The PDK used here is ASAP7 with modified .lib files: the timing, capacitance and power values were changed, while the .lef, .gds and wire RC files are unchanged. All results below are for the modified .lib, and differ from what the original PDK gives.

--- config.mk ---
export PLATFORM = asap7
export DESIGN_NAME = lsu_port_arbiter
export DESIGN_NICKNAME = d
export VERILOG_FILES = /design/src/rtl/lsu_port_arbiter.sv
export SDC_FILE = /design/constraint.sdc
export NUM_CORES = 1
export LEC_CHECK = 0
export BC_NLDM_LIB_FILES = /design/modified/asap7sc7p5t_AO_RVT_FF_nldm_211120.lib /design/modified/asap7sc7p5t_INVBUF_RVT_FF_nldm_220122.lib /design/modified/asap7sc7p5t_OA_RVT_FF_nldm_211120.lib /design/modified/asap7sc7p5t_SIMPLE_RVT_FF_nldm_211120.lib /design/modified/asap7sc7p5t_SEQ_RVT_FF_nldm_220123.lib
export CAP_MARGIN = 10
export CORE_AREA = 1 1 14.6 14.8
export CORNER = BC
export CTS_BUF_LIST = BUFx8_ASAP7_75t_R BUFx16f_ASAP7_75t_R
export DETAILED_ROUTE_END_ITERATION = 10
export DIE_AREA = 0 0 15.6 15.8
export DONT_BUFFER_PORTS = 1
export HOLD_SLACK_MARGIN = 5.0
export SYNTH_ARGS = -nofsm -noshare
export SYNTH_HDL_FRONTEND = slang
export SYNTH_SLANG_ARGS = --single-unit
--- constraint.sdc ---
# times in ps, capacitances in fF
create_clock -name clk -period 380 [get_ports clk]
set_clock_uncertainty 15 [all_clocks]
set_input_delay 76 -clock clk [delete_from_list [all_inputs] [get_ports clk]]
set_output_delay 76 -clock clk [all_outputs]
set_load 1 [all_outputs]
--- src/rtl/lsu_port_arbiter.sv ---
// Two-port arbiter in front of the single LSU port: one transaction in flight at a time,
// completion (stall_next=0, fault) steered back only to the port that owns it.
module lsu_port_arbiter #(
    parameter int unsigned ADDR_W    = 32,
    parameter int unsigned DATA_W    = 64,
    parameter int unsigned PRIO_MODE = 0
) (
    input  logic                    clk,
    input  logic                    rst,
    input  logic [1:0]              req_prev_stalled,
    input  logic [2*ADDR_W-1:0]     req_addr,
    input  logic [1:0]              req_do_load,
    input  logic [1:0]              req_do_store,
    input  logic [2*DATA_W-1:0]     req_store_data,
    input  logic [2*(DATA_W/8)-1:0] req_store_mask,
    output logic [1:0]              req_stall_next,
    output logic [DATA_W-1:0]       req_load_data,
    output logic [1:0]              req_access_fault,
    output logic                    lsu_prev_stalled,
    input  logic                    lsu_stall_next,
    output logic [ADDR_W-1:0]       lsu_addr,
    output logic                    lsu_do_load,
    output logic                    lsu_do_store,
    output logic [DATA_W-1:0]       lsu_store_data,
    output logic [DATA_W/8-1:0]     lsu_store_mask,
    input  logic [DATA_W-1:0]       lsu_load_data,
    input  logic                    lsu_access_fault,
    output logic                    arb_busy,
    output logic                    arb_owner
);
    localparam int unsigned MASK_W = DATA_W / 8;

    typedef enum logic {StIdle, StBusy} state_e;

    state_e            state_q, state_d;
    logic              owner_q, owner_d;
    logic              last_q, last_d;
    logic              load_q, load_d;
    logic              store_q, store_d;
    logic [ADDR_W-1:0] addr_q, addr_d;
    logic [DATA_W-1:0] sdata_q, sdata_d;
    logic [MASK_W-1:0] mask_q, mask_d;

    logic [1:0]        req_valid;
    logic              winner;
    logic              issue;
    logic [ADDR_W-1:0] win_addr;
    logic [DATA_W-1:0] win_sdata;
    logic [MASK_W-1:0] win_mask;
    logic              win_load;
    logic              win_store;

    always_comb begin
        req_valid = ~req_prev_stalled;
        issue     = (state_q == StIdle) && !rst && (req_valid != 2'b00);
        if (req_valid == 2'b11) begin
            winner = (PRIO_MODE != 0) ? 1'b0 : ~last_q;
        end else begin
            winner = req_valid[1];
        end
        win_addr  = winner ? req_addr[2*ADDR_W-1:ADDR_W] : req_addr[ADDR_W-1:0];
        win_sdata = winner ? req_store_data[2*DATA_W-1:DATA_W] : req_store_data[DATA_W-1:0];
        win_mask  = winner ? req_store_mask[2*MASK_W-1:MASK_W] : req_store_mask[MASK_W-1:0];
        win_load  = req_do_load[winner];
        win_store = req_do_store[winner];
    end

    always_comb begin
        state_d          = state_q;
        owner_d          = owner_q;
        last_d           = last_q;
        load_d           = load_q;
        store_d          = store_q;
        addr_d           = addr_q;
        sdata_d          = sdata_q;
        mask_d           = mask_q;
        lsu_prev_stalled = 1'b1;
        lsu_addr         = addr_q;
        lsu_do_load      = load_q;
        lsu_do_store     = store_q;
        lsu_store_data   = sdata_q;
        lsu_store_mask   = mask_q;
        req_stall_next   = 2'b11;
        req_access_fault = 2'b00;
        arb_busy         = 1'b0;
        case (state_q)
            StIdle: begin
                lsu_do_load  = 1'b0;
                lsu_do_store = 1'b0;
                if (issue) begin
                    // Winner goes straight through to the LSU in the same cycle.
                    lsu_prev_stalled = 1'b0;
                    lsu_addr         = win_addr;
                    lsu_do_load      = win_load;
                    lsu_do_store     = win_store;
                    lsu_store_data   = win_sdata;
                    lsu_store_mask   = win_mask;
                    state_d          = StBusy;
                    owner_d          = winner;
                    last_d           = winner;
                    load_d           = win_load;
                    store_d          = win_store;
                    addr_d           = win_addr;
                    sdata_d          = win_sdata;
                    mask_d           = win_mask;
                end
            end
            StBusy: begin
                arb_busy = 1'b1;
                // A reset in the completion cycle swallows the result.
                if (!lsu_stall_next && !rst) begin
                    req_stall_next[owner_q]   = 1'b0;
                    req_access_fault[owner_q] = lsu_access_fault;
                    state_d                   = StIdle;
                end
            end
            default: state_d = StIdle;
        endcase
    end

    assign req_load_data = lsu_load_data;
    assign arb_owner     = owner_q;

    always_ff @(posedge clk) begin
        if (rst) begin
            state_q <= StIdle;
            owner_q <= 1'b0;
            last_q  <= 1'b1;
            load_q  <= 1'b0;
            store_q <= 1'b0;
        end else begin
            state_q <= state_d;
            owner_q <= owner_d;
            last_q  <= last_d;
            load_q  <= load_d;
            store_q <= store_d;
        end
    end

    always_ff @(posedge clk) begin
        addr_q  <= addr_d;
        sdata_q <= sdata_d;
        mask_q  <= mask_d;
    end

    assert property (@(posedge clk) disable iff (rst)
        (req_stall_next != 2'b00) && ((state_q == StIdle) -> (req_stall_next == 2'b11)));

endmodule

--- asap7_excerpts/config.mk ---
# Excerpt of asap7/config.mk
# The design's config.mk overrides what is set with ?=.
export DONT_USE_CELLS          = *x1p*_ASAP7* *xp*_ASAP7*
export DONT_USE_CELLS          += SDF* ICG*
export IO_PLACER_H             ?= M4
export IO_PLACER_V             ?= M5
export MIN_ROUTING_LAYER       ?= M2
export MIN_CLK_ROUTING_LAYER   ?= M4
export MAX_ROUTING_LAYER       ?= M7
--- asap7_excerpts/tech.lef ---
# Excerpt of asap7/lef/asap7_tech_1x_201209.lef
LAYER M2
  TYPE ROUTING ;
  DIRECTION HORIZONTAL ;
  WIDTH 0.018 ;
  PITCH 0.045 0.036 ;
END M2
LAYER M3
  TYPE ROUTING ;
  DIRECTION VERTICAL ;
  PITCH 0.036 ;
  WIDTH 0.018 ;
END M3
LAYER M4
  TYPE ROUTING ;
  DIRECTION HORIZONTAL ;
  PITCH 0.048 ;
  WIDTH 0.024 ;
END M4
LAYER M5
  TYPE ROUTING ;
  DIRECTION VERTICAL ;
  PITCH 0.048 ;
  WIDTH 0.024 ;
END M5
LAYER M6
  TYPE ROUTING ;
  DIRECTION HORIZONTAL ;
  PITCH 0.064 ;
  WIDTH 0.032 ;
END M6
LAYER M7
  TYPE ROUTING ;
  DIRECTION VERTICAL ;
  PITCH 0.064 ;
  WIDTH 0.032 ;
  TYPE ROUTING ;
  DIRECTION VERTICAL ;
END M7
# Excerpt of asap7/lef/asap7sc7p5t_28_R_1x_220121a.lef
SITE asap7sc7p5t
  CLASS CORE ;
  SIZE 0.054 BY 0.270 ;
END asap7sc7p5t
--- asap7_excerpts/setRC.tcl ---
# Excerpt of asap7/setRC.tcl
# Resistance in kohm and capacitance in fF, per um of wire. Final timing uses extracted values instead.
set_layer_rc -layer M2 -resistance 4.62311E-02 -capacitance 1.84542E-01
set_layer_rc -layer M3 -resistance 3.63251E-02 -capacitance 1.53955E-01
set_layer_rc -layer M4 -resistance 2.03083E-02 -capacitance 1.89434E-01
set_layer_rc -layer M5 -resistance 1.93005E-02 -capacitance 1.71593E-01
set_layer_rc -layer M6 -resistance 1.18619E-02 -capacitance 1.76146E-01
set_layer_rc -layer M7 -resistance 1.25311E-02 -capacitance 1.47030E-01
set_wire_rc -signal -resistance 3.23151E-02 -capacitance 1.73323E-01
set_wire_rc -clock -resistance 5.13971E-02 -capacitance 1.44549E-01
--- asap7_excerpts/modified/cells.lib ---
/* Modified .lib (not the original ASAP7 values) */
/* An excerpt, not the whole library; the values are the modified ones that the flow read. Cells:
   for some kinds of gate, the type with the most total area after synthesis of run 1. Some cells of
   the worst setup path after layout of run 1 are included. Delay tables are given for some arcs of
   that path, cut to the rows and columns near its slews and loads. Of an arc's conditions, only
   those that set its delay on the path are kept. Further tables are examples, with their first few
   index points only. Units and nominal conditions, the same in each file, are given once. Other
   cells, attributes and tables are omitted. */
/* /design/modified/asap7sc7p5t_AO_RVT_FF_nldm_211120.lib (modified) */
library (asap7sc7p5t_AO_RVT_FF_nldm_211120) {
  delay_model : table_lookup;
  capacitive_load_unit (1,ff);
  leakage_power_unit : "1pW";
  time_unit : "1ps";
  voltage_unit : "1V";
  nom_voltage : 0.77;
  lu_table_template (delay_template_7x7_x1) {
    variable_1 : input_net_transition;
    variable_2 : total_output_net_capacitance;
  }
  power_lut_template (power_template_7x7_x1) {
    variable_1 : input_transition_time;
    variable_2 : total_output_net_capacitance;
  }
  cell (AOI21x1_ASAP7_75t_R) {
    area : 0.11664;
    pin (Y) {
      direction : output;
      function : "(!A1 * !B) + (!A2 * !B)";
      timing () {
        related_pin : "B";
        timing_sense : negative_unate;
        timing_type : combinational;
        when : "(A1 * !A2)";
        cell_rise (delay_template_7x7_x1) {
          index_1 ("10, 20, 40");
          index_2 ("0.72, 1.44, 2.88");
          values ( \
            "10.7631, 13.0455, 17.4917", \
            "13.6187, 16.4871, 21.2793", \
            "17.4366, 21.2069, 27.4846" \
          );
        }
      }
    }
    pin (A1) {
      direction : input;
      capacitance : 1.40096;
    }
    pin (A2) {
      direction : input;
      capacitance : 1.23144;
    }
    pin (B) {
      direction : input;
      capacitance : 1.40303;
    }
  }
  cell (AOI22x1_ASAP7_75t_R) {
    area : 0.1458;
    leakage_power () {
      value : 163.195;
    }
    pin (Y) {
      direction : output;
      function : "(!A1 * !B1) + (!A1 * !B2) + (!A2 * !B1) + (!A2 * !B2)";
      timing () {
        related_pin : "B2";
        timing_sense : negative_unate;
        timing_type : combinational;
        when : "(!A1 * !A2 * B1)";
        cell_fall (delay_template_7x7_x1) {
          index_1 ("20, 40, 80");
          index_2 ("0.72, 1.44, 2.88, 5.76");
          values ( \
            "13.3464, 15.5362, 19.5115, 26.4413", \
            "16.8552, 19.7346, 24.8643, 33.3242", \
            "21.2751, 24.9674, 31.6302, 42.838" \
          );
        }
      }
      internal_power () {
        related_pin : "B2";
        when : "(!A1 * !A2 * B1)";
        rise_power (power_template_7x7_x1) {
          index_1 ("5, 10");
          index_2 ("0.72, 1.44, 2.88");
          values ( \
            "0.798344, 0.808486, 0.818638", \
            "0.782328, 0.792759, 0.80442" \
          );
        }
      }
    }
    pin (A1) {
      direction : input;
      capacitance : 1.35477;
    }
    pin (A2) {
      direction : input;
      capacitance : 1.5085;
    }
    pin (B1) {
      direction : input;
      capacitance : 1.2466;
    }
    pin (B2) {
      direction : input;
      capacitance : 1.41087;
    }
  }
}
/* /design/modified/asap7sc7p5t_INVBUF_RVT_FF_nldm_220122.lib (modified) */
library (asap7sc7p5t_INVBUF_RVT_FF_nldm_211120) {
  lu_table_template (delay_template_7x7_x1) {
    variable_1 : input_net_transition;
    variable_2 : total_output_net_capacitance;
  }
  cell (BUFx12f_ASAP7_75t_R) {
    area : 0.26244;
    pin (Y) {
      direction : output;
      function : "A";
      timing () {
        related_pin : "A";
        timing_sense : positive_unate;
        timing_type : combinational;
        cell_fall (delay_template_7x7_x1) {
          index_1 ("40, 80, 160");
          index_2 ("5.76, 11.52, 23.04, 46.08");
          values ( \
            "30.7752, 33.4606, 37.8859, 45.5489", \
            "39.6817, 42.5215, 47.1939, 55.0874", \
            "52.1812, 55.3127, 60.3206, 68.5051" \
          );
        }
      }
    }
    pin (A) {
      direction : input;
      capacitance : 3.1221;
    }
  }
  cell (BUFx2_ASAP7_75t_R) {
    area : 0.0729;
    leakage_power () {
      value : 117.421;
    }
    pin (Y) {
      direction : output;
      function : "A";
    }
    pin (A) {
      direction : input;
      capacitance : 0.69245;
    }
  }
  cell (INVx1_ASAP7_75t_R) {
    area : 0.04374;
    leakage_power () {
      value : 81.5405;
    }
    pin (Y) {
      direction : output;
      function : "!A";
    }
    pin (A) {
      direction : input;
      capacitance : 0.902505;
    }
  }
  cell (INVx8_ASAP7_75t_R) {
    area : 0.1458;
    pin (Y) {
      direction : output;
      function : "!A";
      timing () {
        related_pin : "A";
        timing_sense : negative_unate;
        timing_type : combinational;
        cell_fall (delay_template_7x7_x1) {
          index_1 ("20, 40, 80");
          index_2 ("46.08, 92.16, 184.32");
          values ( \
            "16.5241, 27.046, 47.988", \
            "21.0255, 31.8029, 52.9159", \
            "27.202, 40.7213, 62.5079" \
          );
        }
      }
    }
    pin (A) {
      direction : input;
      capacitance : 6.76023;
    }
  }
}
/* /design/modified/asap7sc7p5t_OA_RVT_FF_nldm_211120.lib (modified) */
library (asap7sc7p5t_OA_RVT_FF_nldm_211120) {
  lu_table_template (delay_template_7x7_x1) {
    variable_1 : input_net_transition;
    variable_2 : total_output_net_capacitance;
  }
  cell (OAI21x1_ASAP7_75t_R) {
    area : 0.11664;
    leakage_power () {
      value : 168.497;
    }
    pin (Y) {
      direction : output;
      function : "(!A1 * !A2) + (!B)";
      timing () {
        related_pin : "A1";
        timing_sense : negative_unate;
        timing_type : combinational;
        cell_rise (delay_template_7x7_x1) {
          index_1 ("5, 10");
          index_2 ("0.72, 1.44");
          values ( \
            "9.22516, 11.5434", \
            "11.0467, 13.3286" \
          );
        }
      }
    }
    pin (A1) {
      direction : input;
      capacitance : 1.22682;
    }
    pin (A2) {
      direction : input;
      capacitance : 1.06813;
    }
    pin (B) {
      direction : input;
      capacitance : 1.3651;
    }
  }
}
/* /design/modified/asap7sc7p5t_SIMPLE_RVT_FF_nldm_211120.lib (modified) */
library (asap7sc7p5t_SIMPLE_RVT_FF_nldm_250407) {
  lu_table_template (delay_template_7x7) {
    variable_1 : input_net_transition;
    variable_2 : total_output_net_capacitance;
  }
  power_lut_template (power_template_7x7) {
    variable_1 : input_transition_time;
    variable_2 : total_output_net_capacitance;
  }
  cell (AND3x4_ASAP7_75t_R) {
    area : 0.20412;
    cell_leakage_power : 330.172;
    leakage_power () {
      value : 330.172;
    }
    pin (Y) {
      direction : output;
      function : "(A * B * C)";
      timing () {
        related_pin : "B";
        timing_sense : positive_unate;
        timing_type : combinational;
        cell_rise (delay_template_7x7) {
          index_1 ("10, 20");
          index_2 ("2.88, 5.76, 11.52, 23.04");
          values ( \
            "29.9747, 34.1054, 40.9609, 52.8531", \
            "32.9111, 37.0296, 43.8878, 55.8019" \
          );
        }
      }
    }
    pin (A) {
      direction : input;
      capacitance : 1.31316;
    }
    pin (B) {
      direction : input;
      capacitance : 1.25926;
    }
    pin (C) {
      direction : input;
      capacitance : 1.30219;
    }
  }
  cell (NAND2x1_ASAP7_75t_R) {
    area : 0.08748;
    cell_leakage_power : 185.478;
    leakage_power () {
      value : 185.478;
    }
    pin (Y) {
      direction : output;
      function : "(!A) + (!B)";
      timing () {
        related_pin : "A";
        timing_sense : negative_unate;
        timing_type : combinational;
        cell_rise (delay_template_7x7) {
          index_1 ("5, 10, 20");
          index_2 ("0.72, 1.44");
          values ( \
            "6.04885, 7.61062", \
            "7.3273, 8.8984", \
            "9.58955, 11.4589" \
          );
        }
      }
      internal_power () {
        related_pin : "B";
        rise_power (power_template_7x7) {
          index_1 ("5, 10, 20");
          index_2 ("0.72, 1.44, 2.88");
          values ( \
            "0.359999, 0.393595, 0.424335", \
            "0.32834, 0.357489, 0.391392", \
            "0.317148, 0.334586, 0.357979" \
          );
        }
      }
    }
    pin (A) {
      direction : input;
      capacitance : 1.17609;
    }
    pin (B) {
      direction : input;
      capacitance : 1.1778;
    }
  }
  cell (NOR2x1_ASAP7_75t_R) {
    area : 0.08748;
    cell_leakage_power : 53.2126;
    leakage_power () {
      value : 53.2126;
    }
    pin (Y) {
      direction : output;
      function : "(!A * !B)";
      timing () {
        related_pin : "A";
        timing_sense : negative_unate;
        timing_type : combinational;
        cell_rise (delay_template_7x7) {
          index_1 ("5, 10");
          index_2 ("0.72, 1.44, 2.88");
          values ( \
            "9.54156, 12.1981, 17.3939", \
            "11.2554, 13.9967, 19.2186" \
          );
        }
      }
    }
    pin (A) {
      direction : input;
      capacitance : 1.1657;
    }
    pin (B) {
      direction : input;
      capacitance : 1.18148;
    }
  }
  cell (OR2x2_ASAP7_75t_R) {
    area : 0.08748;
    cell_leakage_power : 220.006;
    leakage_power () {
      value : 220.006;
    }
    pin (Y) {
      direction : output;
      function : "(A) + (B)";
      timing () {
        related_pin : "A";
        timing_sense : positive_unate;
        timing_type : combinational;
        cell_rise (delay_template_7x7) {
          index_1 ("5, 10, 20");
          index_2 ("1.44, 2.88");
          values ( \
            "18.5688, 21.6307", \
            "20.5977, 23.6517", \
            "24.4217, 27.4755" \
          );
        }
      }
    }
    pin (A) {
      direction : input;
      capacitance : 0.528189;
    }
    pin (B) {
      direction : input;
      capacitance : 0.526279;
    }
  }
}
/* /design/modified/asap7sc7p5t_SEQ_RVT_FF_nldm_220123.lib (modified) */
library (asap7sc7p5t_SEQ_RVT_FF_nldm_220123) {
  lu_table_template (delay_template_7x7) {
    variable_1 : input_net_transition;
    variable_2 : total_output_net_capacitance;
  }
  power_lut_template (passive_power_template_7x1) {
    variable_1 : input_transition_time;
  }
  cell (DFFHQNx1_ASAP7_75t_R) {
    area : 0.2916;
    leakage_power () {
      value : 342.084;
    }
    pin (QN) {
      direction : output;
      function : "IQN";
    }
    pin (CLK) {
      direction : input;
      capacitance : 0.52201;
      internal_power () {
        when : "(!D * !QN)";
        fall_power (passive_power_template_7x1) {
          index_1 ("5, 10");
          values ( \
            "0.839429, 0.832653" \
          );
        }
      }
    }
    pin (D) {
      direction : input;
      capacitance : 0.62135;
    }
    ff (IQN,IQNN) {
      clocked_on : "CLK";
      next_state : "!D";
    }
  }
  cell (DFFHQNx2_ASAP7_75t_R) {
    area : 0.30618;
    pin (QN) {
      direction : output;
      function : "IQN";
      timing () {
        related_pin : "CLK";
        timing_sense : non_unate;
        timing_type : rising_edge;
        cell_rise (delay_template_7x7) {
          index_1 ("20, 40, 80");
          index_2 ("2.88, 5.76");
          values ( \
            "45.0097, 50.8424", \
            "48.5841, 54.4162", \
            "53.1781, 59.0135" \
          );
        }
      }
    }
    pin (CLK) {
      direction : input;
      capacitance : 0.521959;
    }
    pin (D) {
      direction : input;
      capacitance : 0.621553;
    }
    ff (IQN,IQNN) {
      clocked_on : "CLK";
      next_state : "!D";
    }
  }
}
Results with the modified .lib:
* Word-level counts from Yosys, hierarchy flattened
Index checks and enable logic that the tools add are counted.
** Word-level totals
- Bits in read-only memories :: 0
- Output and inout bits :: 177
- Memories :: 0
- Bits in writable memories :: 0
- Input bits :: 282
- Flip-flop bits (word level) :: 109
- Word-level logic and storage cells :: 55
- Bits in latches :: 0
** Operators by class
- $add $sub $neg :: 0
- Bitwise gates (word level) :: 5
- Multiplexer cells :: 30
- Reduce and logical (&&, ||, !) cells :: 8
- Magnitude comparators :: 3
- Multipliers :: 0
- Shifts and indexed selects :: 0
- Equal/unequal tests :: 1
- Div/mod/pow operators :: 0
** Operator list (count)
- 64-bit two-way mux :: 3
- 32-bit two-way mux :: 3
- 8-bit two-way mux :: 3
- 1-bit two-way mux :: 15
- 2-bit two-way mux :: 4
- 1-bit logical AND :: 4
- 1-bit by 2-bit < comparator with 1-bit output, second input constant :: 2
- 2-bit NOT :: 2
- 2-bit bitwise AND :: 1
- 2-bit equality test, second input constant :: 1
- 1-bit logical NOT :: 2
- 1-bit NOT :: 2
- 1-bit case mux with 2 select lines :: 1
- 2-bit AND reduction :: 1
- 2-bit nonzero test :: 1
- 1-bit demux with 1-bit select :: 1
- 1-bit greater-or-equal comparator, second input constant :: 1

* Logic depth before layout (Yosys ltp)
Gate-level depths: netlist of run 1.
- Word-level depth :: 7
- Depth in mapped cells :: 7
- Gate-level depth less buffers :: 5

* Worst setup path before layout of run 1
OpenSTA, ideal clock, no wires.
- Path kind :: input-to-output
- From :: in req_prev_stalled[0]
- To :: out lsu_store_data[54]
- Stages on the path :: 7
- Path buffers :: 2
- Path slack :: 68.2 ps
- Data arrival time :: 220.8 ps
- Required time :: 289.0 ps
- Path through :: NAND2x1 AND3x4 INVx3 BUFx12f BUFx12f AOI21x1 AOI22x1
** Between the ends
- Longest elaborated chain between the ends :: 6
- Elaborated cells on any way between the ends :: 8
- Classes of those cells :: eq/ne (1); mux (4); bitwise (1); reduce/logical (2)
** RTL lines
- start: declaration :: line 10 : input logic [1:0] req_prev_stalled,
- 2-bit NOT * :: line 54 : req_valid = ~req_prev_stalled;
- 2-bit equality test :: line 56 : if (req_valid == 2'b11) begin
- 1-bit two-way mux :: line 56
- 64-bit two-way mux :: line 62 : win_sdata = winner ? req_store_data[2*DATA_W-1:DATA_W] : req_store_data[DATA_W-1:0];
- 64-bit two-way mux * :: line 90 : if (issue) begin
- 64-bit two-way mux *
- end: declaration :: line 24 : output logic [DATA_W-1:0] lsu_store_data,
Every way passes the cells marked *; elsewhere a longest branch is shown, timed or not.

* Final worst setup path of run 1
- From :: reg state_q
- To :: out lsu_store_data[24]
** Between the ends
- Longest elaborated chain between the ends :: 5
** RTL lines
- start: declaration :: line 35 : state_e state_q, state_d;
- start signal: assignment :: line 126 : state_q <= StIdle;
- start signal: assignment :: line 132 : state_q <= state_d;
- 1-bit NOT
- 1-bit logical AND (2 in series) :: line 55 : issue = (state_q == StIdle) && !rst && (req_valid != 2'b00);
- 64-bit two-way mux :: line 90
- 64-bit two-way mux *
Marked as above.

* Use of the excerpt's cells after synthesis of run 1
** Cells by type
- DFFHQNx1 :: count 109, area of all instances 31.784 um2
- AOI22x1 :: count 104, area of all instances 15.163 um2
- AOI21x1 :: count 104, area of all instances 12.131 um2
- NAND2x1 :: count 106, area of all instances 9.273 um2
- BUFx2 :: count 72, area of all instances 5.249 um2
- BUFx12f :: count 10, area of all instances 2.624 um2
- OAI21x1 :: count 6, area of all instances 0.700 um2
- INVx1 :: count 7, area of all instances 0.306 um2
- AND3x4 :: count 1, area of all instances 0.204 um2
- NOR2x1 :: count 2, area of all instances 0.175 um2
- OR2x2 :: count 2, area of all instances 0.175 um2
- other types (11) :: count 42, area of all instances 4.972 um2
- total :: count 565, area of all instances 82.756 um2

* Cell delays on the worst setup path of the routed design of run 1
Loads are pin plus wire capacitance. Wire resistance can move a delay away from a plain table lookup.
** Start of the path
- Path kind :: reg-to-output
- Launch clock arrival :: 64.4 ps
** Arcs
- DFFHQNx2 :: arc CLK->QN, edge in and out rise->rise, input wire delay 0.0 ps, slew at the input 20.5 ps, load 3.08 fF, arc delay 45.4 ps, arrival at the output 109.8 ps
- AND3x4 :: arc B->Y, edge in and out rise->rise, input wire delay 0.2 ps, slew at the input 19.8 ps, load 9.14 fF, arc delay 40.5 ps, arrival at the output 150.5 ps
- INVx8 :: arc A->Y, edge in and out rise->fall, input wire delay 1.0 ps, slew at the input 29.4 ps, load 95.89 fF, arc delay 19.1 ps, arrival at the output 170.7 ps
- BUFx12f :: arc A->Y, edge in and out fall->fall, input wire delay 31.4 ps, slew at the input 108.7 ps, load 12.25 fF, arc delay 47.1 ps, arrival at the output 249.2 ps
- AOI21x1 :: arc B->Y, edge in and out fall->rise, input wire delay 1.4 ps, slew at the input 19.2 ps, load 1.48 fF, arc delay 16.3 ps, arrival at the output 266.9 ps
- AOI22x1 :: arc B2->Y, edge in and out rise->fall, input wire delay 0.1 ps, slew at the input 24.0 ps, load 2.28 fF, arc delay 18.8 ps, arrival at the output 285.8 ps
** At the end point
- Data arrival time :: 286.0 ps
- Required time :: 289.0 ps
- Path slack :: 3.0 ps

Results with the modified .lib:
==> flow_results.xml, run 1 <==
<?xml version="1.0" encoding="UTF-8"?>
<metrics>
  <group name="setup_path">
    <metric name="setup_crit_end_kind" unit="">primary output</metric>
    <metric name="path_class" unit="">reg -&gt; out</metric>
    <metric name="timing.critical_path.cells" unit="">AND3x4, INVx8, BUFx12f, AOI21x1, AOI22x1</metric>
    <metric name="timing.critical_path.fanout_max" unit="">46</metric>
    <metric name="cp-start-kind" unit="">register</metric>
    <metric name="r2r_cells" unit="">6</metric>
    <metric name="arrival" unit="ps">286</metric>
    <metric name="regToRegEndpoint" unit="">sdata_q[18]</metric>
    <metric name="setup_slack_reg_to_reg" unit="ps">120</metric>
    <metric name="critPathSlowestCell" unit="">BUFx12f_ASAP7_75t_R</metric>
    <metric name="critical_path.reg2reg.startpoint" unit="">state_q</metric>
    <metric name="worst-endpoint-required" unit="ps">289</metric>
    <metric name="crit_path_max_incr_delay" unit="ps">47</metric>
  </group>
  <group name="cts">
    <metric name="clockRootBuffer" unit="">BUFx8_ASAP7_75t_R</metric>
    <metric name="numClockSinks" unit="">109</metric>
    <metric name="insertion_delay" unit="ps">64</metric>
    <metric name="clk_pin_slew" unit="ps">22</metric>
    <metric name="cts_inserted_buffers" unit="">9</metric>
    <metric name="ctsLongestPathBuffers" unit="">2</metric>
    <metric name="htree_levels" unit="">3</metric>
    <metric name="tritoncts" unit="">done</metric>
  </group>
  <group name="synthesis">
    <metric name="post-synth-top-area-fraction" unit="%">38.4</metric>
    <metric name="synthesis.area" unit="sq um">82.8</metric>
    <metric name="netlist_instances" unit="">565</metric>
    <metric name="mappedNetlistNets" unit="">847</metric>
    <metric name="synth_common_cells" unit="">109 x DFFHQNx1_ASAP7_75t_R, 106 x NAND2x1_ASAP7_75t_R, 104 x AOI21x1_ASAP7_75t_R, 104 x AOI22x1_ASAP7_75t_R, 72 x BUFx2_ASAP7_75t_R</metric>
    <metric name="ys_ff_latch" unit="">109</metric>
    <metric name="netlist.top_cell.by_area" unit="">DFFHQNx1_ASAP7_75t_R</metric>
    <metric name="synth.top_cells.by_area" unit="">DFFHQNx1_ASAP7_75t_R 38%, AOI22x1_ASAP7_75t_R 18%, AOI21x1_ASAP7_75t_R 15%</metric>
    <metric name="yosysSeqAreaShare" unit="%">38.4</metric>
    <metric name="dominantRegCellSynth" unit="">DFFHQNx1_ASAP7_75t_R</metric>
    <metric name="post_synth_num_cell_types" unit="">22</metric>
    <metric name="avgSynthCellArea" unit="sq um">0.146</metric>
    <metric name="synth_most_common_cell" unit="">DFFHQNx1_ASAP7_75t_R</metric>
    <metric name="synth_warnings" unit="">1</metric>
    <metric name="postSynth.asyncResetShare" unit="%">0</metric>
  </group>
  <group name="floorplanning">
    <metric name="fp.dieArea" unit="sq um">246</metric>
    <metric name="floorplan.die.width" unit="um">15.6</metric>
    <metric name="core.rowCount" unit="">50</metric>
    <metric name="initial_core_util" unit="%">45.2</metric>
    <metric name="die_h" unit="um">15.8</metric>
    <metric name="coreArea" unit="sq um">183</metric>
    <metric name="num_io_pins" unit="">459</metric>
  </group>
  <group name="drt">
    <metric name="detail_route.first_pass.iterations" unit="">3</metric>
    <metric name="avgViaCountPerCell" unit="">7.45</metric>
    <metric name="post-route-drc-count" unit="">0</metric>
    <metric name="ant_nets" unit="">0</metric>
    <metric name="route.detailed.wl_per_inst" unit="um">2.72</metric>
    <metric name="route.final.wire_length" unit="mm">2.15</metric>
    <metric name="route.m4.wl" unit="um">332</metric>
    <metric name="route.vias.total" unit="">5895</metric>
    <metric name="m3_wirelength" unit="um">884</metric>
    <metric name="wl_m2" unit="um">648</metric>
    <metric name="initialDrtViolationCount" unit="">91</metric>
  </group>
  <group name="status">
    <metric name="run_status" unit="">finished, final reports clean</metric>
  </group>
  <group name="grt">
    <metric name="globalRouteTotalUtil" unit="%">9.84</metric>
    <metric name="grt_remaining_overflow" unit="">0</metric>
    <metric name="via_count_of_the_first_global_routing_pass" unit="">5919</metric>
    <metric name="grt_pass1_wl" unit="mm">3.07</metric>
    <metric name="grt_start_max_net_pins" unit="">40</metric>
  </group>
  <group name="finish">
    <metric name="nets" unit="">969</metric>
    <metric name="layout-area-overhead-vs-synth" unit="%">18.1</metric>
    <metric name="finish.instance_area" unit="sq um">97.7</metric>
    <metric name="insertedDiodeCount" unit="">0</metric>
    <metric name="utilization" unit="%">53.4</metric>
    <metric name="final_layout_size_suffix_gt1_share" unit="%">36.0</metric>
  </group>
  <group name="worst_hold_path">
    <metric name="hold_class" unit="">in -&gt; reg</metric>
    <metric name="holdCritStartpoint" unit="">req_store_data[94]</metric>
    <metric name="worst_hold_path.num_cells" unit="">2</metric>
    <metric name="worstHoldEndpoint" unit="">sdata_q[30]</metric>
  </group>
  <group name="sta">
    <metric name="final.min_clock_period" unit="ps">377</metric>
    <metric name="number_of_setup_violations_in_the_final_report" unit="">0</metric>
    <metric name="fmax" unit="GHz">2.65</metric>
    <metric name="maxSlewHeadroom" unit="%">64.3</metric>
    <metric name="timing.final.hold_violations" unit="">0</metric>
    <metric name="finalMaxSlewViolations" unit="">0</metric>
    <metric name="tightestPinTransition" unit="ps">114</metric>
    <metric name="final_min_period_over_clock_period" unit="%">99.2</metric>
  </group>
  <group name="place">
    <metric name="dpl-instance-area" unit="sq um">78.7</metric>
    <metric name="gp_congestion" unit="">0.583</metric>
    <metric name="hpwlAfterDp" unit="mm">1.55</metric>
    <metric name="port_buffers" unit="">0</metric>
  </group>
  <group name="power_and_ir_drop">
    <metric name="cellPowerDensity" unit="nW/um^2">14800</metric>
    <metric name="ir_worst_vdd" unit="uV">3830</metric>
    <metric name="p_leak" unit="nW">101</metric>
  </group>
  <group name="job">
    <metric name="max_cap_violations" unit="">0</metric>
  </group>
</metrics>
-- timing repair --
action	in CTS	in global routing
cloned	0	9
setup buffers	0	3
setup endpoints to repair	47	104
pin swaps	0	1
endpoints found under the hold margin	104	43
gates resized for setup	2	35
hold buffers	121	55
-- sequential cells by signal, indices dropped and copies added (netlist names) --
name / flops
addr_q: 32
arb_owner: 1
last_q: 1
load_q: 1
mask_q: 8
sdata_q: 64
state_q: 1
store_q: 1
-- layer usage --
metal | part of all wire (%) | track usage [%] | vias up
M7 | 0 | 0 | -
M6 | 0.79 | 0.972 | 0
M5 | 12 | 7.50 | 48
M4 | 15 | 7.28 | 271
M3 | 41 | 16.9 | 526
M2 | 30 | 17.2 | 2894
M1 | - | - | 2156
-- stage by stage --
stage	setup TNS [ps]	total power [mW]	setup WS (ps)	hold WS, ps	cells
global placement	0	1.02	40.8	21.9	588
CTS	-123	1.40	-5.66	0.194	724
floorplan	0	1.01	68.2	20.5	565
detailed placement	0	1.02	39.9	21.9	588
finish	0	1.44	2.99	6.94	791
global route	-61.5	1.48	-10.1	4.60	791
-- power breakdown --
| part | switching, mW | internal, mW |
|---|---|---|
| Combinational | 0.219 | 0.207 |
| Sequential | 0.0479 | 0.645 |
| Clock | 0.152 | 0.171 |
| Total | 0.419 | 1.02 |
-- placed cells by master, fill, tap and decap left out, types with 2 or more instances in the layout --
| cell type | instances |
|---|---|
| OR3x1_ASAP7_75t_R | 2 |
| BUFx6f_ASAP7_75t_R | 7 |
| OA21x2_ASAP7_75t_R | 4 |
| AND3x1_ASAP7_75t_R | 2 |
| DFFHQNx1_ASAP7_75t_R | 108 |
| BUFx3_ASAP7_75t_R | 9 |
| AOI21x1_ASAP7_75t_R | 104 |
| OAI21x1_ASAP7_75t_R | 6 |
| INVx2_ASAP7_75t_R | 2 |
| NAND2x1_ASAP7_75t_R | 105 |
| NOR2x1_ASAP7_75t_R | 2 |
| OR2x2_ASAP7_75t_R | 2 |
| BUFx8_ASAP7_75t_R | 12 |
| AOI22x1_ASAP7_75t_R | 104 |
| BUFx2_ASAP7_75t_R | 176 |
| INVx1_ASAP7_75t_R | 7 |
| BUFx4f_ASAP7_75t_R | 10 |
| BUFx12f_ASAP7_75t_R | 18 |
-- worst max path at each step --
| stage | from | endpoint | slack [ps] | cells past startpoint |
|---|---|---|---|---|
| finish | state_q | lsu_store_data[24] | 3 | 5 |
| floorplan | req_prev_stalled[0] | lsu_store_data[54] | 68 | 7 |
| CTS | state_q | lsu_addr[21] | -6 | 5 |
| detailed placement | req_prev_stalled[0] | lsu_addr[21] | 40 | 6 |
| global placement | req_prev_stalled[0] | lsu_addr[21] | 41 | 6 |
| global route | state_q | lsu_store_data[24] | -10 | 5 |
-- worst max-delay path, delay by kind of cell (launching register included) --
kind	cells	cell delay, ps
compound gates	2	35
simple gates	1	41
flops	1	45
buf+inv	2	66
-- logic make-up after synthesis --
| family | count (synthesis) | synth area share (%) |
|---|---|---|
| buffers and inverters | 118 | 14.1 |
| DFF | 109 | 38.4 |
| AOI/OAI and AO/OA | 221 | 34.8 |
| and+or+nand+nor | 117 | 12.7 |
-- area by class of cell --
cell class | count | area [sq um]
inverters | 8 | 0.452
clock buffers | 13 | 2.42
well taps | 100 | 2.92
repair buffers | 220 | 20.5
clock inverters | 2 | 0.117
fillers | 847 | 85.2
multi-input cells | 339 | 39.5
flip-flops and latches | 109 | 31.8
No activity file was read; power rests on OpenSTA's default activity.
==> run 2: changes to the inputs <==
CAP_MARGIN = 20   (was 10)
CTS_BUF_LIST = not set   (was BUFx8_ASAP7_75t_R BUFx16f_ASAP7_75t_R)
GPL_ROUTABILITY_DRIVEN = 1   (was not set)
Results with the modified .lib:
==> flow_results.xml, run 2 (synthesis results as in run 1) <==
<?xml version="1.0" encoding="UTF-8"?>
<metrics>
  <group name="status">
    <metric name="run_status" unit="">finished, final reports clean</metric>
  </group>
  <group name="floorplanning">
    <metric name="die_h" unit="um">15.8</metric>
    <metric name="fp.dieArea" unit="sq um">246</metric>
    <metric name="initial_core_util" unit="%">45.2</metric>
    <metric name="floorplan.die.width" unit="um">15.6</metric>
    <metric name="coreArea" unit="sq um">183</metric>
    <metric name="core.rowCount" unit="">50</metric>
    <metric name="num_io_pins" unit="">459</metric>
  </group>
  <group name="place">
    <metric name="hpwlAfterDp" unit="mm">1.55</metric>
    <metric name="port_buffers" unit="">0</metric>
    <metric name="dpl.cell_count" unit="">588</metric>
    <metric name="gp_congestion" unit="">0.583</metric>
  </group>
  <group name="cts">
    <metric name="ctsLongestPathBuffers" unit="">2</metric>
    <metric name="cts_inserted_buffers" unit="">9</metric>
    <metric name="insertion_delay" unit="ps">76</metric>
    <metric name="clockRootBuffer" unit="">BUFx4_ASAP7_75t_R</metric>
    <metric name="clk_pin_slew" unit="ps">34</metric>
    <metric name="numClockSinks" unit="">109</metric>
    <metric name="htree_levels" unit="">3</metric>
    <metric name="tritoncts" unit="">done</metric>
  </group>
  <group name="setup_path">
    <metric name="path_class" unit="">reg -&gt; out</metric>
    <metric name="cp-start-kind" unit="">register</metric>
    <metric name="setup_slack_reg_to_reg" unit="ps">132</metric>
    <metric name="timing.critical_path.from" unit="">state_q</metric>
    <metric name="critical_path.reg2reg.startpoint" unit="">last_q</metric>
    <metric name="regToRegEndpoint" unit="">addr_q[13]</metric>
    <metric name="arrival" unit="ps">280</metric>
    <metric name="setup_crit_end_kind" unit="">primary output</metric>
    <metric name="r2r_cells" unit="">6</metric>
    <metric name="timing.critical_path.fanout_max" unit="">24</metric>
    <metric name="worst-endpoint-required" unit="ps">289</metric>
  </group>
  <group name="drt">
    <metric name="route.final.wire_length" unit="mm">2.24</metric>
    <metric name="ant_nets" unit="">0</metric>
    <metric name="initialDrtViolationCount" unit="">81</metric>
    <metric name="detail_route.first_pass.iterations" unit="">5</metric>
    <metric name="route.detailed.wl_per_inst" unit="um">2.67</metric>
    <metric name="avgViaCountPerCell" unit="">7.36</metric>
    <metric name="route.vias.total" unit="">6170</metric>
    <metric name="post-route-drc-count" unit="">0</metric>
  </group>
  <group name="finish">
    <metric name="finalNonFillerCells" unit="">838</metric>
    <metric name="max_reg_flops" unit="">64</metric>
    <metric name="biggestRegsByFlops" unit="">sdata_q x64, addr_q x32, mask_q x8</metric>
    <metric name="insertedDiodeCount" unit="">0</metric>
    <metric name="utilization" unit="%">55.6</metric>
    <metric name="max_flop_register" unit="">sdata_q</metric>
    <metric name="final_layout_size_suffix_gt1_share" unit="%">40.0</metric>
    <metric name="nets" unit="">1016</metric>
    <metric name="most_common_library_cell_in_the_layout_ignoring_fill_and_taps" unit="">BUFx2_ASAP7_75t_R</metric>
    <metric name="mostFrequentLayoutCells" unit="">217 x BUFx2_ASAP7_75t_R, 108 x DFFHQNx1_ASAP7_75t_R, 106 x NAND2x1_ASAP7_75t_R</metric>
    <metric name="layout-area-overhead-vs-synth" unit="%">22.9</metric>
  </group>
  <group name="sta">
    <metric name="timing.final.hold_violations" unit="">0</metric>
    <metric name="finalMaxSlewViolations" unit="">0</metric>
    <metric name="number_of_setup_violations_in_the_final_report" unit="">0</metric>
    <metric name="final.min_clock_period" unit="ps">371</metric>
    <metric name="hold_ws" unit="ps">13.6</metric>
    <metric name="tightestPinTransition" unit="ps">79.6</metric>
    <metric name="fmax" unit="GHz">2.70</metric>
    <metric name="maxSlewHeadroom" unit="%">75.1</metric>
    <metric name="tns" unit="ps">0</metric>
    <metric name="final_min_period_over_clock_period" unit="%">97.5</metric>
  </group>
  <group name="power_and_ir_drop">
    <metric name="total_power" unit="mW">1.45</metric>
    <metric name="cellPowerDensity" unit="nW/um^2">14200</metric>
    <metric name="ir_worst_vdd" unit="uV">3480</metric>
    <metric name="p_leak" unit="nW">106</metric>
  </group>
  <group name="grt">
    <metric name="grt_pass1_wl" unit="mm">3.13</metric>
    <metric name="via_count_of_the_first_global_routing_pass" unit="">5974</metric>
    <metric name="grt_remaining_overflow" unit="">0</metric>
    <metric name="globalRouteTotalUtil" unit="%">10.0</metric>
    <metric name="grt_start_max_net_pins" unit="">47</metric>
  </group>
  <group name="job">
    <metric name="max_cap_violations" unit="">0</metric>
  </group>
  <group name="worst_hold_path">
    <metric name="worst_hold_path.num_cells" unit="">3</metric>
    <metric name="holdCritStartpoint" unit="">req_store_data[98]</metric>
    <metric name="hold_class" unit="">in -&gt; reg</metric>
    <metric name="worstHoldEndpoint" unit="">sdata_q[34]</metric>
  </group>
</metrics>
run 2: layout make-up:
type	count	area, sq um
clock inverters	1	0.0583
well taps	100	2.92
flip-flops and latches	109	31.8
repair inverters	1	0.0875
repair buffers	265	24.7
clock buffers	14	2.03
fillers	880	81.3
inverters	8	0.496
multi-input cells	340	39.6
run 2: how the worst max path moves through the flow:
stage	end	slack, ps	depth (start not counted)
after floorplan	lsu_store_data[54]	68	7
after global placement	lsu_addr[21]	41	6
after detailed placement	lsu_addr[21]	40	6
after CTS	lsu_store_data[15]	1	5
after global routing	lsu_store_data[18]	-1	5
final	lsu_store_data[18]	9	5
run 2: report_power, final:
part           total [mW]  switching [mW]  internal, mW
combinational       0.466           0.231         0.235
sequential          0.694          0.0481         0.646
clock               0.289           0.148         0.141
run 2: worst max-delay path, stage by stage, from the launching register on:
cell                  delay (ps)
DFFHQNx2_ASAP7_75t_R          48
AND3x4_ASAP7_75t_R            46
INVx11_ASAP7_75t_R            15
BUFx12f_ASAP7_75t_R           39
AOI21x1_ASAP7_75t_R           16
AOI22x1_ASAP7_75t_R           18
run 2: stage by stage:
stage | area (sq um) | worst slack [ps]
detailed placement | 78.7 | 39.9
finish | 102 | 9.45
floorplan | 82.8 | 68.2
CTS | 93.7 | 1.17
global placement | 78.7 | 40.8
global route | 102 | -1.19
run 2: per-layer routing:
metal | global-route usage, % | vias to the layer above | routed length [um]
M1 | - | 2251 | -
M3 | 17.2 | 551 | 928
M4 | 7.57 | 266 | 333
M7 | 0 | - | 0
M2 | 17.9 | 3054 | 693
M5 | 7.13 | 48 | 263
M6 | 0.972 | 0 | 19
run 2: timing repair:
item | CTS | global route
hold buffers | 124 | 93
gates resized for setup | 41 | 8
cloned | 7 | 4
endpoints found under the setup margin | 104 | 101
pin swaps | 1 | 10
setup buffers | 4 | 3
hold endpoints to repair | 108 | 46
==> run 3: changes to the inputs <==
--- a/config.mk
+++ b/config.mk
@@ -10,4 +10,5 @@
 export CORE_AREA = 1 1 14.6 14.8
 export CORNER = BC
+export CTS_BUF_LIST = BUFx2_ASAP7_75t_R BUFx4_ASAP7_75t_R BUFx8_ASAP7_75t_R
 export DETAILED_ROUTE_END_ITERATION = 10
 export DIE_AREA = 0 0 15.6 15.8
==> constraint.sdc (replaced) <==
# times in ps, capacitances in fF
create_clock -name clk -period 380 [get_ports clk]
set_clock_uncertainty 15 [all_clocks]
set_input_delay 19 -clock clk [delete_from_list [all_inputs] [get_ports clk]]
set_output_delay 19 -clock clk [all_outputs]
set_load 1 [all_outputs]
Results with the modified .lib:
==> flow_results.xml, run 3 (synthesis results as in run 1) <==
<?xml version="1.0" encoding="UTF-8"?>
<metrics>
  <group name="power_and_ir_drop">
    <metric name="clockPowerShare" unit="%">15.7</metric>
    <metric name="sequentialPowerShare" unit="%">50.7</metric>
    <metric name="comb_power_share" unit="%">33.6</metric>
    <metric name="internal_power" unit="mW">0.949</metric>
    <metric name="power_switching_share" unit="%">30.7</metric>
    <metric name="p_leak" unit="nW">101</metric>
    <metric name="total_switching_power" unit="mW">0.421</metric>
    <metric name="cellPowerDensity" unit="nW/um^2">13700</metric>
    <metric name="ir_worst_vdd" unit="uV">3560</metric>
  </group>
  <group name="sta">
    <metric name="final.min_clock_period" unit="ps">388</metric>
    <metric name="rsz0062_at_grt" unit="">true</metric>
    <metric name="tightestPinTransition" unit="ps">202</metric>
    <metric name="number_of_setup_violations_in_the_final_report" unit="">17</metric>
    <metric name="final_min_period_over_clock_period" unit="%">102</metric>
    <metric name="fmax" unit="GHz">2.58</metric>
    <metric name="worst_setup_margin" unit="ps">-7.77</metric>
    <metric name="timing.final.hold_violations" unit="">105</metric>
    <metric name="finalMaxSlewViolations" unit="">0</metric>
    <metric name="hold_ws" unit="ps">-61.5</metric>
    <metric name="maxSlewHeadroom" unit="%">36.8</metric>
  </group>
  <group name="drt">
    <metric name="avgViaCountPerCell" unit="">7.15</metric>
    <metric name="ant_nets" unit="">0</metric>
    <metric name="wl_m2" unit="um">615</metric>
    <metric name="route.final.wire_length" unit="mm">2.17</metric>
    <metric name="detail_route.first_pass.iterations" unit="">3</metric>
    <metric name="route.detailed.wl_per_inst" unit="um">2.51</metric>
    <metric name="route.m4.wl" unit="um">336</metric>
    <metric name="m3_wirelength" unit="um">931</metric>
    <metric name="post-route-drc-count" unit="">0</metric>
    <metric name="initialDrtViolationCount" unit="">69</metric>
    <metric name="route.vias.total" unit="">6161</metric>
  </group>
  <group name="setup_path">
    <metric name="path_class" unit="">reg -&gt; out</metric>
    <metric name="path_depth" unit="">5</metric>
    <metric name="setup_crit_end_kind" unit="">primary output</metric>
    <metric name="r2r_cells" unit="">8</metric>
    <metric name="regToRegEndpoint" unit="">addr_q[4]</metric>
    <metric name="worst-endpoint-required" unit="ps">346</metric>
    <metric name="timing.critical_path.cells" unit="">AND3x4, INVx6, BUFx12f, AOI21x1, AOI22x1</metric>
    <metric name="timing.critical_path.fanout_max" unit="">76</metric>
    <metric name="worst_path_dominant_cell_family" unit="">buffers and inverters</metric>
    <metric name="crit_path_max_incr_delay" unit="ps">59</metric>
    <metric name="critPathSlowestCell" unit="">BUFx12f_ASAP7_75t_R</metric>
    <metric name="critPathCapture" unit="">lsu_store_data[20]</metric>
    <metric name="timing.critical_path.from" unit="">state_q</metric>
    <metric name="cp_buf_inv_count" unit="">2</metric>
    <metric name="setup_slack_reg_to_reg" unit="ps">29</metric>
    <metric name="critical_path.reg2reg.startpoint" unit="">state_q</metric>
    <metric name="arrival" unit="ps">354</metric>
    <metric name="cp-start-kind" unit="">register</metric>
  </group>
  <group name="worst_hold_path">
    <metric name="hold_class" unit="">in -&gt; reg</metric>
  </group>
  <group name="grt">
    <metric name="routing_usage_on_m3" unit="%">16.9</metric>
    <metric name="grt_pass1_wl" unit="mm">2.95</metric>
    <metric name="grt_start_max_net_pins" unit="">73</metric>
    <metric name="global_route.usage.m2" unit="%">16.2</metric>
    <metric name="via_count_of_the_first_global_routing_pass" unit="">5574</metric>
    <metric name="global_route.peak_usage_layer" unit="">M3</metric>
    <metric name="globalRouteTotalUtil" unit="%">9.55</metric>
    <metric name="groute.layer.m4.usage" unit="%">7.30</metric>
    <metric name="grt_remaining_overflow" unit="">0</metric>
  </group>
  <group name="finish">
    <metric name="layout-area-overhead-vs-synth" unit="%">20.6</metric>
    <metric name="biggestRegsByFlops" unit="">sdata_q x64, addr_q x32, mask_q x8</metric>
    <metric name="mostFrequentLayoutCells" unit="">266 x BUFx2_ASAP7_75t_R, 108 x DFFHQNx1_ASAP7_75t_R, 105 x NAND2x1_ASAP7_75t_R</metric>
    <metric name="max_flop_register" unit="">sdata_q</metric>
    <metric name="finalNonFillerCells" unit="">862</metric>
    <metric name="max_reg_flops" unit="">64</metric>
    <metric name="most_common_library_cell_in_the_layout_ignoring_fill_and_taps" unit="">BUFx2_ASAP7_75t_R</metric>
    <metric name="final_layout_size_suffix_gt1_share" unit="%">42.0</metric>
    <metric name="nets" unit="">1040</metric>
    <metric name="fillerInstances" unit="">859</metric>
    <metric name="insertedDiodeCount" unit="">0</metric>
  </group>
  <group name="job">
    <metric name="max_cap_violations" unit="">0</metric>
  </group>
  <group name="cts">
    <metric name="post_cts.repair.setup_buffers" unit="">0</metric>
    <metric name="htree_levels" unit="">3</metric>
    <metric name="cts_inserted_buffers" unit="">9</metric>
    <metric name="insertion_delay" unit="ps">75</metric>
    <metric name="clk_pin_slew" unit="ps">33</metric>
    <metric name="clockRootBuffer" unit="">BUFx4_ASAP7_75t_R</metric>
    <metric name="ctsLongestPathBuffers" unit="">2</metric>
    <metric name="tritoncts" unit="">done</metric>
    <metric name="numClockSinks" unit="">109</metric>
  </group>
  <group name="floorplanning">
    <metric name="core.rowCount" unit="">50</metric>
    <metric name="num_io_pins" unit="">459</metric>
    <metric name="coreArea" unit="sq um">183</metric>
    <metric name="fp.dieArea" unit="sq um">246</metric>
    <metric name="die_h" unit="um">15.8</metric>
    <metric name="initial_core_util" unit="%">45.2</metric>
    <metric name="floorplan.die.width" unit="um">15.6</metric>
  </group>
  <group name="status">
    <metric name="failed_checks" unit="">negative hold slack, negative setup slack</metric>
    <metric name="run_status" unit="">finished with violations</metric>
  </group>
  <group name="place">
    <metric name="hpwlAfterDp" unit="mm">1.52</metric>
    <metric name="pre_cts_ws" unit="ps">88.1</metric>
    <metric name="port_buffers" unit="">0</metric>
    <metric name="dpl.cell_count" unit="">579</metric>
    <metric name="gp_congestion" unit="">0.581</metric>
  </group>
</metrics>
==> run 3: cell count changes in the layout (fill, tap and decap cells not counted) <==
cell,before,now
AND2x6_ASAP7_75t_R,1,0
BUFx12f_ASAP7_75t_R,24,9
BUFx2_ASAP7_75t_R,217,266
BUFx24_ASAP7_75t_R,1,0
BUFx3_ASAP7_75t_R,11,4
BUFx4f_ASAP7_75t_R,9,5
BUFx6f_ASAP7_75t_R,5,10
BUFx8_ASAP7_75t_R,3,0
INVx11_ASAP7_75t_R,1,0
INVx2_ASAP7_75t_R,1,3
INVx6_ASAP7_75t_R,0,1
NAND2x1_ASAP7_75t_R,106,105
==> run 3: worst min-delay path by stage <==
stage / from / end / depth (start not counted)
2_1_floorplan: req_addr[0] / addr_q[0] / 2
3_3_place_gp: req_addr[11] / addr_q[11] / 2
3_5_place_dp: req_store_data[7] / sdata_q[7] / 2
4_1_cts: req_store_data[32] / sdata_q[32] / 2
5_1_grt: req_store_data[95] / sdata_q[31] / 2
6_report: req_store_data[95] / sdata_q[31] / 2
==> run 3: routing by layer <==
layer	vias up	part of all wire [%]
M1	2297	-
M6	0	0.79
M5	46	12
M7	-	0
M3	520	43
M4	269	16
M2	3029	28
==> run 3: stage by stage <==
stage / hold slack (ps) / util, % / cell area, sq um / power [mW] / setup TNS (ps)
after floorplan: 12.8 / - / 82.8 / 1.01 / 0
after global placement: 13.9 / 42.4 / 77.5 / 1.01 / 0
after detailed placement: 13.9 / 42.4 / 77.5 / 1.02 / 0
after CTS: -69.5 / 47.9 / 87.6 / 1.28 / 0
after global routing: -65.2 / 54.5 / 99.8 / 1.41 / -350
final: -61.5 / 54.5 / 99.8 / 1.37 / -70.5
==> run 3: repair_timing <==
action                                 4_1_cts  5_1_grt
endpoints found under the hold margin      109      109
resized for setup                            0       22
hold buffers                               120      144
setup endpoints to repair                    0       72
==> run 3: power groups by stage <==
stage / clock network (mW) / registers [mW] / logic [mW]
3_3_place_gp: 0 / 0.711 / 0.303
5_1_grt: 0.231 / 0.699 / 0.481
2_1_floorplan: 0 / 0.708 / 0.306
4_1_cts: 0.220 / 0.694 / 0.370
3_5_place_dp: 0 / 0.713 / 0.305
6_report: 0.215 / 0.695 / 0.460
==> run 3: area by class of cell <==
| cell class | instances | area, sq um | share of cell area [%] |
|---|---|---|---|
| multi-input combinational | 338 | 39.3 | 39.4 |
| clock buffer | 11 | 1.06 | 1.07 |
| timing repair buffer | 292 | 24.0 | 24.0 |
| sequential | 109 | 31.8 | 31.9 |
| inverter | 8 | 0.423 | 0.424 |
| clock inverter | 4 | 0.262 | 0.263 |
| tap | 100 | 2.92 | 2.92 |
